$ cat src/rtl/goboard_glyph_arbiter_if.sv
// Requester-side bus of the glyph ROM arbiter: per-requester valid/ready lookups
// and the shared registered response.
interface goboard_glyph_arbiter_if #(
    parameter int unsigned NREQ   = 3,
    parameter int unsigned ADDR_W = 9,
    parameter int unsigned DATA_W = 8
);
    logic [NREQ-1:0]        req_i;
    logic [NREQ*ADDR_W-1:0] addr_i;
    logic [NREQ-1:0]        gnt_o;
    logic [NREQ-1:0]        rvalid_o;
    logic [DATA_W-1:0]      rdata_o;

    modport master (
        output req_i, addr_i,
        input  gnt_o, rvalid_o, rdata_o
    );

    modport slave (
        input  req_i, addr_i,
        output gnt_o, rvalid_o, rdata_o
    );
endinterface

$ cat src/rtl/goboard_glyph_arbiter.sv
// Shares one glyph-row ROM between NREQ overlay renderers. Round-robin with a
// bounded burst per owner; responses return ROM_LAT+1 cycles after the transfer.
module goboard_glyph_arbiter #(
    parameter int unsigned NREQ      = 3,
    parameter int unsigned ADDR_W    = 9,
    parameter int unsigned DATA_W    = 8,
    parameter int unsigned ROM_LAT   = 1,
    parameter int unsigned MAX_BURST = 4
) (
    input  logic                   clk,
    input  logic                   clr,
    goboard_glyph_arbiter_if.slave bus,
    output logic                   rom_en_o,
    output logic [ADDR_W-1:0]      rom_addr_o,
    input  logic [DATA_W-1:0]      rom_data_i
);
    localparam int unsigned PTR_W = (NREQ > 1) ? $clog2(NREQ) : 1;
    localparam logic [PTR_W-1:0] LAST_IDX = PTR_W'(NREQ - 1);
    localparam logic [3:0] BURST = 4'(MAX_BURST);

    logic [PTR_W-1:0]  ptr_q;
    logic [PTR_W-1:0]  owner_q;
    logic [3:0]        cnt_q;
    logic [PTR_W-1:0]  win;
    logic [PTR_W-1:0]  win_next;
    logic [3:0]        cnt_inc;
    logic [NREQ-1:0]   gnt;
    logic [ADDR_W-1:0] win_addr;
    logic              xfer;

    // Response id pipeline; stage 0 is loaded on the transfer edge.
    logic [NREQ-1:0]   pipe_q [ROM_LAT+1];
    logic [NREQ-1:0]   rvalid_q;
    logic [DATA_W-1:0] rdata_q;
    logic              rom_en_q;
    logic [ADDR_W-1:0] rom_addr_q;

    // Search pending requests starting at ptr_q; the first one found wins.
    always_comb begin
        int unsigned idx;
        logic        found;
        idx      = 0;
        found    = 1'b0;
        gnt      = '0;
        win      = '0;
        win_addr = '0;
        for (int unsigned i = 0; i < NREQ; i++) begin
            idx = 32'(ptr_q) + i;
            if (idx >= NREQ) idx = idx - NREQ;
            if (!found && bus.req_i[idx]) begin
                found         = 1'b1;
                gnt[idx]      = 1'b1;
                win           = PTR_W'(idx);
                win_addr      = bus.addr_i[idx*ADDR_W +: ADDR_W];
            end
        end
    end

    // Burst count for the winner and the ring index after it (wraps without overflow).
    always_comb begin
        cnt_inc  = (win != owner_q) ? 4'd1 : cnt_q + 4'd1;
        win_next = (win == LAST_IDX) ? '0 : win + PTR_W'(1);
    end

    assign xfer = |gnt;

    // Arbitration state: advance only on a transfer; a full burst hands priority onward.
    always_ff @(posedge clk or posedge clr) begin
        if (clr) begin
            ptr_q   <= '0;
            owner_q <= '0;
            cnt_q   <= '0;
        end else if (xfer) begin
            owner_q <= win;
            if (cnt_inc == BURST) begin
                ptr_q <= win_next;
                cnt_q <= '0;
            end else begin
                ptr_q <= win;
                cnt_q <= cnt_inc;
            end
        end
    end

    // ROM strobe/address and the response pipeline; reset drops anything in flight.
    always_ff @(posedge clk or posedge clr) begin
        if (clr) begin
            rom_en_q   <= 1'b0;
            rom_addr_q <= '0;
            rvalid_q   <= '0;
            rdata_q    <= '0;
            for (int unsigned s = 0; s <= ROM_LAT; s++) pipe_q[s] <= '0;
        end else begin
            rom_en_q  <= xfer;
            if (xfer) rom_addr_q <= win_addr;
            pipe_q[0] <= gnt;
            for (int unsigned s = 1; s <= ROM_LAT; s++) pipe_q[s] <= pipe_q[s-1];
            rvalid_q  <= pipe_q[ROM_LAT];
            if (|pipe_q[ROM_LAT]) rdata_q <= rom_data_i;
        end
    end

    assign bus.gnt_o    = gnt;
    assign bus.rvalid_o = rvalid_q;
    assign bus.rdata_o  = rdata_q;
    assign rom_en_o     = rom_en_q;
    assign rom_addr_o   = rom_addr_q;
endmodule

$ cat src/flat_wrapper.sv
// flat-port wrapper written by rule: the top's interface ports become plain ports
module goboard_glyph_arbiter_flat 
#(
    parameter int unsigned NREQ      = 3,
    parameter int unsigned ADDR_W    = 9,
    parameter int unsigned DATA_W    = 8,
    parameter int unsigned ROM_LAT   = 1,
    parameter int unsigned MAX_BURST = 4
)
  (clk, clr, rom_en_o, rom_addr_o, rom_data_i, bus_req_i, bus_addr_i, bus_gnt_o, bus_rvalid_o, bus_rdata_o);
  goboard_glyph_arbiter_if #(.NREQ(NREQ), .ADDR_W(ADDR_W), .DATA_W(DATA_W)) bus_i ();
  input  logic clk;
  input  logic clr;
  output logic rom_en_o;
  output logic [ADDR_W-1:0] rom_addr_o;
  input  logic [DATA_W-1:0] rom_data_i;
  input wire logic [$bits(bus_i.req_i)-1:0] bus_req_i;
  input wire logic [$bits(bus_i.addr_i)-1:0] bus_addr_i;
  output wire logic [$bits(bus_i.gnt_o)-1:0] bus_gnt_o;
  output wire logic [$bits(bus_i.rvalid_o)-1:0] bus_rvalid_o;
  output wire logic [$bits(bus_i.rdata_o)-1:0] bus_rdata_o;
  assign bus_i.req_i = bus_req_i;
  assign bus_i.addr_i = bus_addr_i;
  assign bus_gnt_o = bus_i.gnt_o;
  assign bus_rvalid_o = bus_i.rvalid_o;
  assign bus_rdata_o = bus_i.rdata_o;
  goboard_glyph_arbiter #(.NREQ(NREQ), .ADDR_W(ADDR_W), .DATA_W(DATA_W), .ROM_LAT(ROM_LAT), .MAX_BURST(MAX_BURST)) u_core (.clk(clk), .clr(clr), .bus(bus_i), .rom_en_o(rom_en_o), .rom_addr_o(rom_addr_o), .rom_data_i(rom_data_i));
endmodule
$ cat config.mk
export PLATFORM = asap7
export DESIGN_NAME = goboard_glyph_arbiter_flat
export DESIGN_NICKNAME = d
export VERILOG_FILES = /design/src/rtl/goboard_glyph_arbiter_if.sv /design/src/rtl/goboard_glyph_arbiter.sv /design/src/flat_wrapper.sv
export SDC_FILE = /design/constraint.sdc
export NUM_CORES = 1
export LEC_CHECK = 0
export ABC_CLOCK_PERIOD_IN_PS = 270
export BUFFER_PORTS_ARGS = -buffer_cell BUFx4_ASAP7_75t_R
export CORE_ASPECT_RATIO = 0.5
export CORE_MARGIN = 1
export CORE_UTILIZATION = 50
export CORNER = TC
export DETAILED_ROUTE_END_ITERATION = 7
export PLACE_DENSITY = 0.8
export SETUP_SLACK_MARGIN = 10.0
export SYNTH_ARGS = -nofsm -noshare
export SYNTH_HDL_FRONTEND = slang
export SYNTH_SLANG_ARGS = --single-unit
$ cat constraint.sdc
# times in ps, capacitances in fF
create_clock -name clk -period 270 [get_ports clk]
set_input_delay 27 -clock clk [delete_from_list [all_inputs] [get_ports clk]]
set_output_delay 27 -clock clk [all_outputs]
set_load 10 [all_outputs]
### Yosys cells after proc, flatten, opt, wreduce, memory -nomap -nowiden

Index checks and enable logic that the tools add are counted.
Widths: inputs -> output; s select.

* word-level logic and storage cells: 75
* bits of input ports: 40
* register bits after elaboration: 35
* output and inout port bits: 24

* multiply operators: 3
* shift operators: 3
* add/sub/neg operators: 7
* multiplexer cells: 30
* equal/unequal tests: 3
* reductions and logical operators: 9
* bitwise logic cells: 2
* $lt $le $gt $ge: 9

Operator list (number)
* $shiftx 27x33->9: 3
* $ge 32x1->1 const B: 3
* $lt 32x3->1 const B: 3
* $mul 32x4->32 const B: 3
* $mux 32: 3
* $ge 32x2->1 const B: 2
* $sub 32x2->32 const B: 2
* $mux 9: 3
* $mux 2: 5
* $mux 3: 3
* $mux 1: 8
* $mux 4: 2
* $bmux 1 s2: 3
* $demux 1 s2: 3
* $or 3x3->3: 2
* $reduce_or 3->1: 2
* $logic_and 1x1->1: 5
* $add 4x1->4 const B: 1
* $eq 4x3->1 const B: 1
* $add 2x1->3 const B: 1
* $add 2x2->3 const B: 1
* $sub 2x2->3 const B: 1
* $add 2x1->2 const B: 1
* $eq 2x2->1 const B: 1
* 3 further kinds: 4

### Depth between registers and ports, before layout

* depth after elaboration: 15
* mapped depth: 8
* depth with buffers taken out: 7

### Worst setup path after synthesis

Ideal clock, no wire load.

* path type: register to register
* start: reg u_core.ptr_q[0]
* end: reg u_core.rom_addr_q[5], in the netlist u_core.rom_addr_o[5]
* data required time: 243.4 ps
* buffers on the path: 1
* arrival: 268.6 ps
* setup time: 26.6 ps
* clock period less this slack: 295.2 ps
* slack: -25.2 ps
* cell stages (with the launch flop): 8
* cell sequence: DFFASRHQNx1 INVx1 BUFx2 OA211x2 AOI21x1 OA33x2 OA211x2 AOI21x1

* longest elaborated chain between the ends: 12
* elaborated cells on any way between the ends: 53
* classes of those cells: add/sub: 5; mul: 3; order compare: 9; shift: 3; mux: 23; bitwise: 2; reduce/logical: 8

RTL lines
* start, declared: line goboard_glyph_arbiter.sv:21 `logic [PTR_W-1:0] ptr_q;`
* start signal, assigned: line goboard_glyph_arbiter.sv:76 `ptr_q <= win_next;`
* start signal, assigned: line goboard_glyph_arbiter.sv:79 `ptr_q <= win;`
* parallel branches: the longest is 12 deep, another holds $sub 32x2->32
* end signal, assigned: line goboard_glyph_arbiter.sv:95 `if (xfer) rom_addr_q <= win_addr;`
* end, declared: line goboard_glyph_arbiter.sv:36 `logic [ADDR_W-1:0] rom_addr_q;`

Parallel ways; which one is timed is not known. The select of a mux whose other input is x is not followed.
A chain may end at the register's enable or synchronous reset.

### Final worst setup path

* start: reg u_core.ptr_q[0]
* end: out bus_gnt_o[1]

* longest elaborated chain between the ends: 11
* elaborated cells on any way between the ends: 43
* classes of those cells: add/sub: 5; order compare: 9; mux: 20; bitwise: 2; reduce/logical: 7

RTL lines
* $add 2x1->3 (tied with other cells): line goboard_glyph_arbiter.sv:48 `idx = 32'(ptr_q) + i;`
* $sub 32x2->32 (tied with other cells): line goboard_glyph_arbiter.sv:49 `if (idx >= NREQ) idx = idx - NREQ;`
* $mux 32 (tied with other cells): line goboard_glyph_arbiter.sv:49
* $ge 32x1->1 (not written as such) (tied with other cells): line goboard_glyph_arbiter.sv:52 `gnt[idx] = 1'b1;`
* $logic_and 1x1->1 (not written as such) (tied with other cells): line goboard_glyph_arbiter.sv:52
* $mux 1 (not written as such) (tied with other cells): line goboard_glyph_arbiter.sv:52
* $demux 1 s2 (tied with other cells): line goboard_glyph_arbiter.sv:52
* $or 3x3->3 (no source line) or $mux 1 (tied branches)
* $mux 3 or $logic_not 1->1 (tied branches): line goboard_glyph_arbiter.sv:50 `if (!found && bus.req_i[idx]) begin`
* $or 3x3->3 (no source line) or $logic_and 1x1->1 (tied branches)
* $mux 3 *: line goboard_glyph_arbiter.sv:50
* end, declared: line flat_wrapper.sv:19 `output wire logic [$bits(bus_i.gnt_o)-1:0] bus_gnt_o;`

Every way passes the cells marked *; elsewhere a longest branch is shown, timed or not. The select of a mux whose other input is x is not followed.

==> flow_results.org <==
** Outcome
- The flow ran to the end, but the final reports show violations.
- Failing checks :: negative setup slack

** Critical path
- Crit-path slowest cell :: DFFASRHQNx1_ASAP7_75t_R
- Worst Path Required :: 243 ps
- Along the worst path, the maximum fanout reaches 6.
- Count of cells along the worst register-to-register path :: 9
- The critical path in this run is classified as flip-flop to primary output.
- STA classifies the critical path startpoint as a flip-flop.
- The worst setup path is captured at a primary output.
- Crit-path cells :: BUFx6f, BUFx12f, AO221x2, INVx5, BUFx6f, BUFx12f
- On the worst path, the slowest cell contributes a delay of between 70 and 80 ps.
- For the worst setup path, the data arrival time is about 280 ps.

** Die
- Site Rows :: 22
- Core ar. :: 72.81 sq um
- Measured along the x axis, the die boundary spans 14.29 um.
- Die area :: approximately 120 sq um
- During I/O placement, the number of pins put on the boundary was 64.
- From bottom edge to top edge, the die measures 8.143 um.
- Once the floorplan was initialized, standard cells occupied 51.82% of the core.

** Logic synthesis
- After technology mapping, the gate count stands at 309.
- For this run, the number of Yosys warnings is 1.
- Post-synthesis sequential element count :: 35
- Summing the areas of all xor and xnor instances in the mapped netlist gives 0.4637% of the synthesized area.
- Mean Syn Cell Area :: around 0.12 sq um
- By area, the combinational part of the netlist is dominated by compound AO/OA/AOI/OAI gates.
- The synthesized netlist devotes 20.60% of its cell area to simple gates.
- For this run, the register share of the synthesized area comes to 35.16%.
- Total standard cell area after synthesis :: 37.73 sq um
- Share of the synthesized area in compound gates (AO/OA/AOI/OAI) :: 31.11%
- Post-synth cell types :: 34
- Share of synthesized cell area in full adder, half adder and majority cells :: 0%

** Final layout
- Measured on the finished design, the core utilization comes to 72.01%.
- The library cells used most frequently in the layout, excluding fill and tap cells, are BUFx4_ASAP7_75t_R, INVx1_ASAP7_75t_R, NAND2x1_ASAP7_75t_R.
- Most common cell after layout, fill and taps aside :: BUFx4_ASAP7_75t_R
- The final layout contains 486 nets.
- Of the cells placed in the final design, the portion with a size suffix greater than 1 is a little under half.
- From synthesis to final layout, the design area changed by 38.95%.
- Final Instance Count excl. Fillers :: 491
- 0 antenna diodes ended up in the layout.
- Fillcell total :: 349

** GRT
- Global routing finished with a remaining overflow of 0.
- The first global-routing pass estimated between 1000 and 1500 um of wire.
- Maximum number of pins on one net before global-route repair :: 36
- For this run, the total global-route usage over all layers was measured as 9.222%.
- The number of global-route vias before repair was between 3000 and 4000.

** Route
- Starting DRC count in detailed routing :: 85
- After detailed routing, the number of remaining DRC violations is 0.
- For this run, the detailed router's first-pass iteration total came to 4.
- Total detailed-routing wirelength :: between 800 and 900 um
- Overall via count from detail_route :: 3400
- Post-DR wirelength/cell :: 1.760 um
- The detail route stage leaves a number of antenna-violating nets equal to 0.
- Using the TritonRoute via totals, the vias-per-cell ratio works out to approximately 6.9.

** Timing
- For the finished layout, the period the worst path requires is 302.2 ps.
- Max frequency :: around 3.3 GHz
- Clock skew on the completed layout was measured at between 4 and 5 ps.
- Final total negative setup slack :: -466.3 ps
- In the post-route analysis, the smallest setup slack over all paths is -32.16 ps.
- Final clock period utilization by the worst path :: 111.9%
- At the pin with the least slew margin, the transition time is 136.9 ps.
- Fin. Hold Viols :: 0
- Relative slew margins :: 57.23%
- Setup repair after global routing missed its margin :: yes
- The final-report max-slew violation count came to 0.
- Setup violations remaining at the end of the flow were counted as 18.

** Power and ir drop
- Power Dens Cells :: 21270 mW/mm^2
- Leak pwr :: 42.68 nW
- Clock power share :: 9.9%
- For this design the total switching power over the nets is 0.0004923 W.
- Net switching is 44.14% of the power.
- Comb pwr share :: 68.6%
- Sequential share of power :: 21.5%
- Cell internal power was estimated by the tool at 0.0006231 W.
- IR Drop Worst-Case VDD :: 8.251 mV

** Placed design
- Once placement completed, the tool counted placed cells totaling 457.
- Routability-driven placement finished with a final weighted congestion of approximately 0.57.
- After legalization and detailed placement, the total HPWL measured 641.3 um.
- Input and output buffers added on the ports amount to 63.

** CTS
- CTS placed an instance of BUFx4_ASAP7_75t_R at the clock tree root.
- Clock tree from TritonCTS :: built
- Source-to-sink clock delay at the later pin of the worst-skew pair :: 57 ps
- Total number of H-tree levels :: 2
- Counting along the longest clock path gives a buffer depth of 2.
- Number of buffers inserted during clock tree synthesis :: 5
- Number of sinks on the clock net :: 35
- Clock edge transition at the registers on the reported setup and hold paths :: 25 ps

** Flow run
- Number of maximum-capacitance violations :: 0

** Min path
- The tightest min-delay check is of the primary input to async pin type.
state kept, by name, indices dropped and copies added, names as in the netlist:
| signal | flops |
|---|---|
| u_core.bus.rdata_o | 8 |
| u_core.rom_en_o | 1 |
| u_core.ptr_q | 2 |
| u_core.bus.rvalid_o | 3 |
| u_core.owner_q | 2 |
| u_core.rom_addr_o | 9 |
| u_core.cnt_q | 4 |
| u_core.pipe_q | 6 |
metrics by stage:
stage	setup WS (ps)	total power (W)	area, sq um	hold slack, ps
after floorplan	-16.86	0.0007801	39.47	37.67
after global placement	-10.09	0.0009191	48.22	46.79
after detailed placement	-14.03	0.0009301	48.22	47.22
after CTS	-29.68	0.001096	51.60	0.1783
after global routing	-36.41	0.001150	52.43	13.78
final	-32.16	0.001115	52.43	15.04
area by class of cell:
type	instances	area (sq um)	share of cell area, %
repair buffers	117	12.64	24.11
well taps	44	1.283	2.447
flip-flops and latches	35	13.27	25.31
tie cells	35	1.531	2.920
clock buffers	6	0.7144	1.363
multi-input cells	187	19.77	37.71
clock inverters	2	0.1750	0.3337
inverters	65	3.047	5.812
logic make-up after synthesis:
| kind of cell | after synthesis |
|---|---|
| other | 1 |
| AO/OA/AOI/OAI | 101 |
| XOR/XNOR | 1 |
| AND/OR/NAND/NOR | 85 |
| flip-flops | 35 |
| buffers and inverters | 86 |
power by group through the flow:
stage	clock (W)	sequential, W	combinational [W]
5_1_grt	0.000116	0.000242	0.000791
2_1_floorplan	0	0.000243	0.000537
3_5_place_dp	0	0.000244	0.000686
3_3_place_gp	0	0.000242	0.000677
6_report	0.000111	0.000240	0.000765
4_1_cts	0.000110	0.000240	0.000746
Yosys cell counts:
| master | count | share of area [%] |
|---|---|---|
| AND2x2_ASAP7_75t_R | 6 | 1.4 |
| AND2x4_ASAP7_75t_R | 2 | 0.77 |
| AND3x1_ASAP7_75t_R | 6 | 1.4 |
| AND4x1_ASAP7_75t_R | 4 | 1.1 |
| AND5x1_ASAP7_75t_R | 4 | 1.2 |
| AO21x1_ASAP7_75t_R | 19 | 4.4 |
| AO221x1_ASAP7_75t_R | 7 | 2.7 |
| AO221x2_ASAP7_75t_R | 1 | 0.43 |
| AO222x2_ASAP7_75t_R | 1 | 0.46 |
| AO22x1_ASAP7_75t_R | 1 | 0.35 |
| AO32x1_ASAP7_75t_R | 1 | 0.31 |
| AOI211x1_ASAP7_75t_R | 2 | 0.93 |
| AOI21x1_ASAP7_75t_R | 6 | 1.9 |
| AOI22x1_ASAP7_75t_R | 6 | 2.3 |
| BUFx2_ASAP7_75t_R | 14 | 2.7 |
| BUFx3_ASAP7_75t_R | 3 | 0.70 |
| BUFx4f_ASAP7_75t_R | 3 | 0.93 |
| BUFx6f_ASAP7_75t_R | 1 | 0.39 |
| DFFASRHQNx1_ASAP7_75t_R | 35 | 35 |
| INVx1_ASAP7_75t_R | 59 | 6.8 |
| INVx2_ASAP7_75t_R | 5 | 0.77 |
| INVx4_ASAP7_75t_R | 1 | 0.23 |
| NAND2x1_ASAP7_75t_R | 37 | 8.6 |
| NOR2x1_ASAP7_75t_R | 12 | 2.8 |
| OA211x2_ASAP7_75t_R | 34 | 11 |
| OA21x2_ASAP7_75t_R | 17 | 4.6 |
| OA33x2_ASAP7_75t_R | 4 | 1.5 |
| OAI21x1_ASAP7_75t_R | 1 | 0.31 |
| OAI22x1_ASAP7_75t_R | 1 | 0.39 |
| OR2x2_ASAP7_75t_R | 4 | 0.93 |
| OR3x1_ASAP7_75t_R | 7 | 1.6 |
| OR4x1_ASAP7_75t_R | 3 | 0.81 |
| TIEHIx1_ASAP7_75t_R | 1 | 0.12 |
| XNOR2x1_ASAP7_75t_R | 1 | 0.46 |
path summary, 6_finish.rpt:
kind                                  start                     to  slack (ps)
max in group asynchronous               clr   u_core.rom_addr_o[7]         228
max                         u_core.ptr_q[0]           bus_gnt_o[1]         -32
min                                     clr  u_core.bus.rdata_o[1]          15
max reg2reg                 u_core.ptr_q[0]   u_core.rom_addr_o[7]         -32
min in group clk              rom_data_i[1]  u_core.bus.rdata_o[1]          15
min reg2reg                u_core.pipe_q[3]       u_core.pipe_q[0]          47
per-layer routing:
metal	global-route usage, %	up-vias	wire length (um)
M5	3.297	3	39
M4	2.001	41	96
M6	0	0	3
M1	-	1293	-
M2	20.27	1786	301
M7	0	-	0
M3	19.32	277	424
timing repair:
item / in CTS / in global routing
endpoints found under the hold margin: 6 / 2
hold buffers: 6 / 2
setup buffers: 11 / 5
endpoints found under the setup margin: 18 / 18
cloned: 2 / 0
gates resized for setup: 20 / 6
pin swaps: 9 / 10
critical path, delay by kind of cell (launching register included):
| kind | cells | cell delay [ps] |
|---|---|---|
| buffers and inverters | 5 | 96 |
| flip-flops | 1 | 75 |
| AO/OA/AOI/OAI | 1 | 44 |
(Power assumes the default switching activity.)
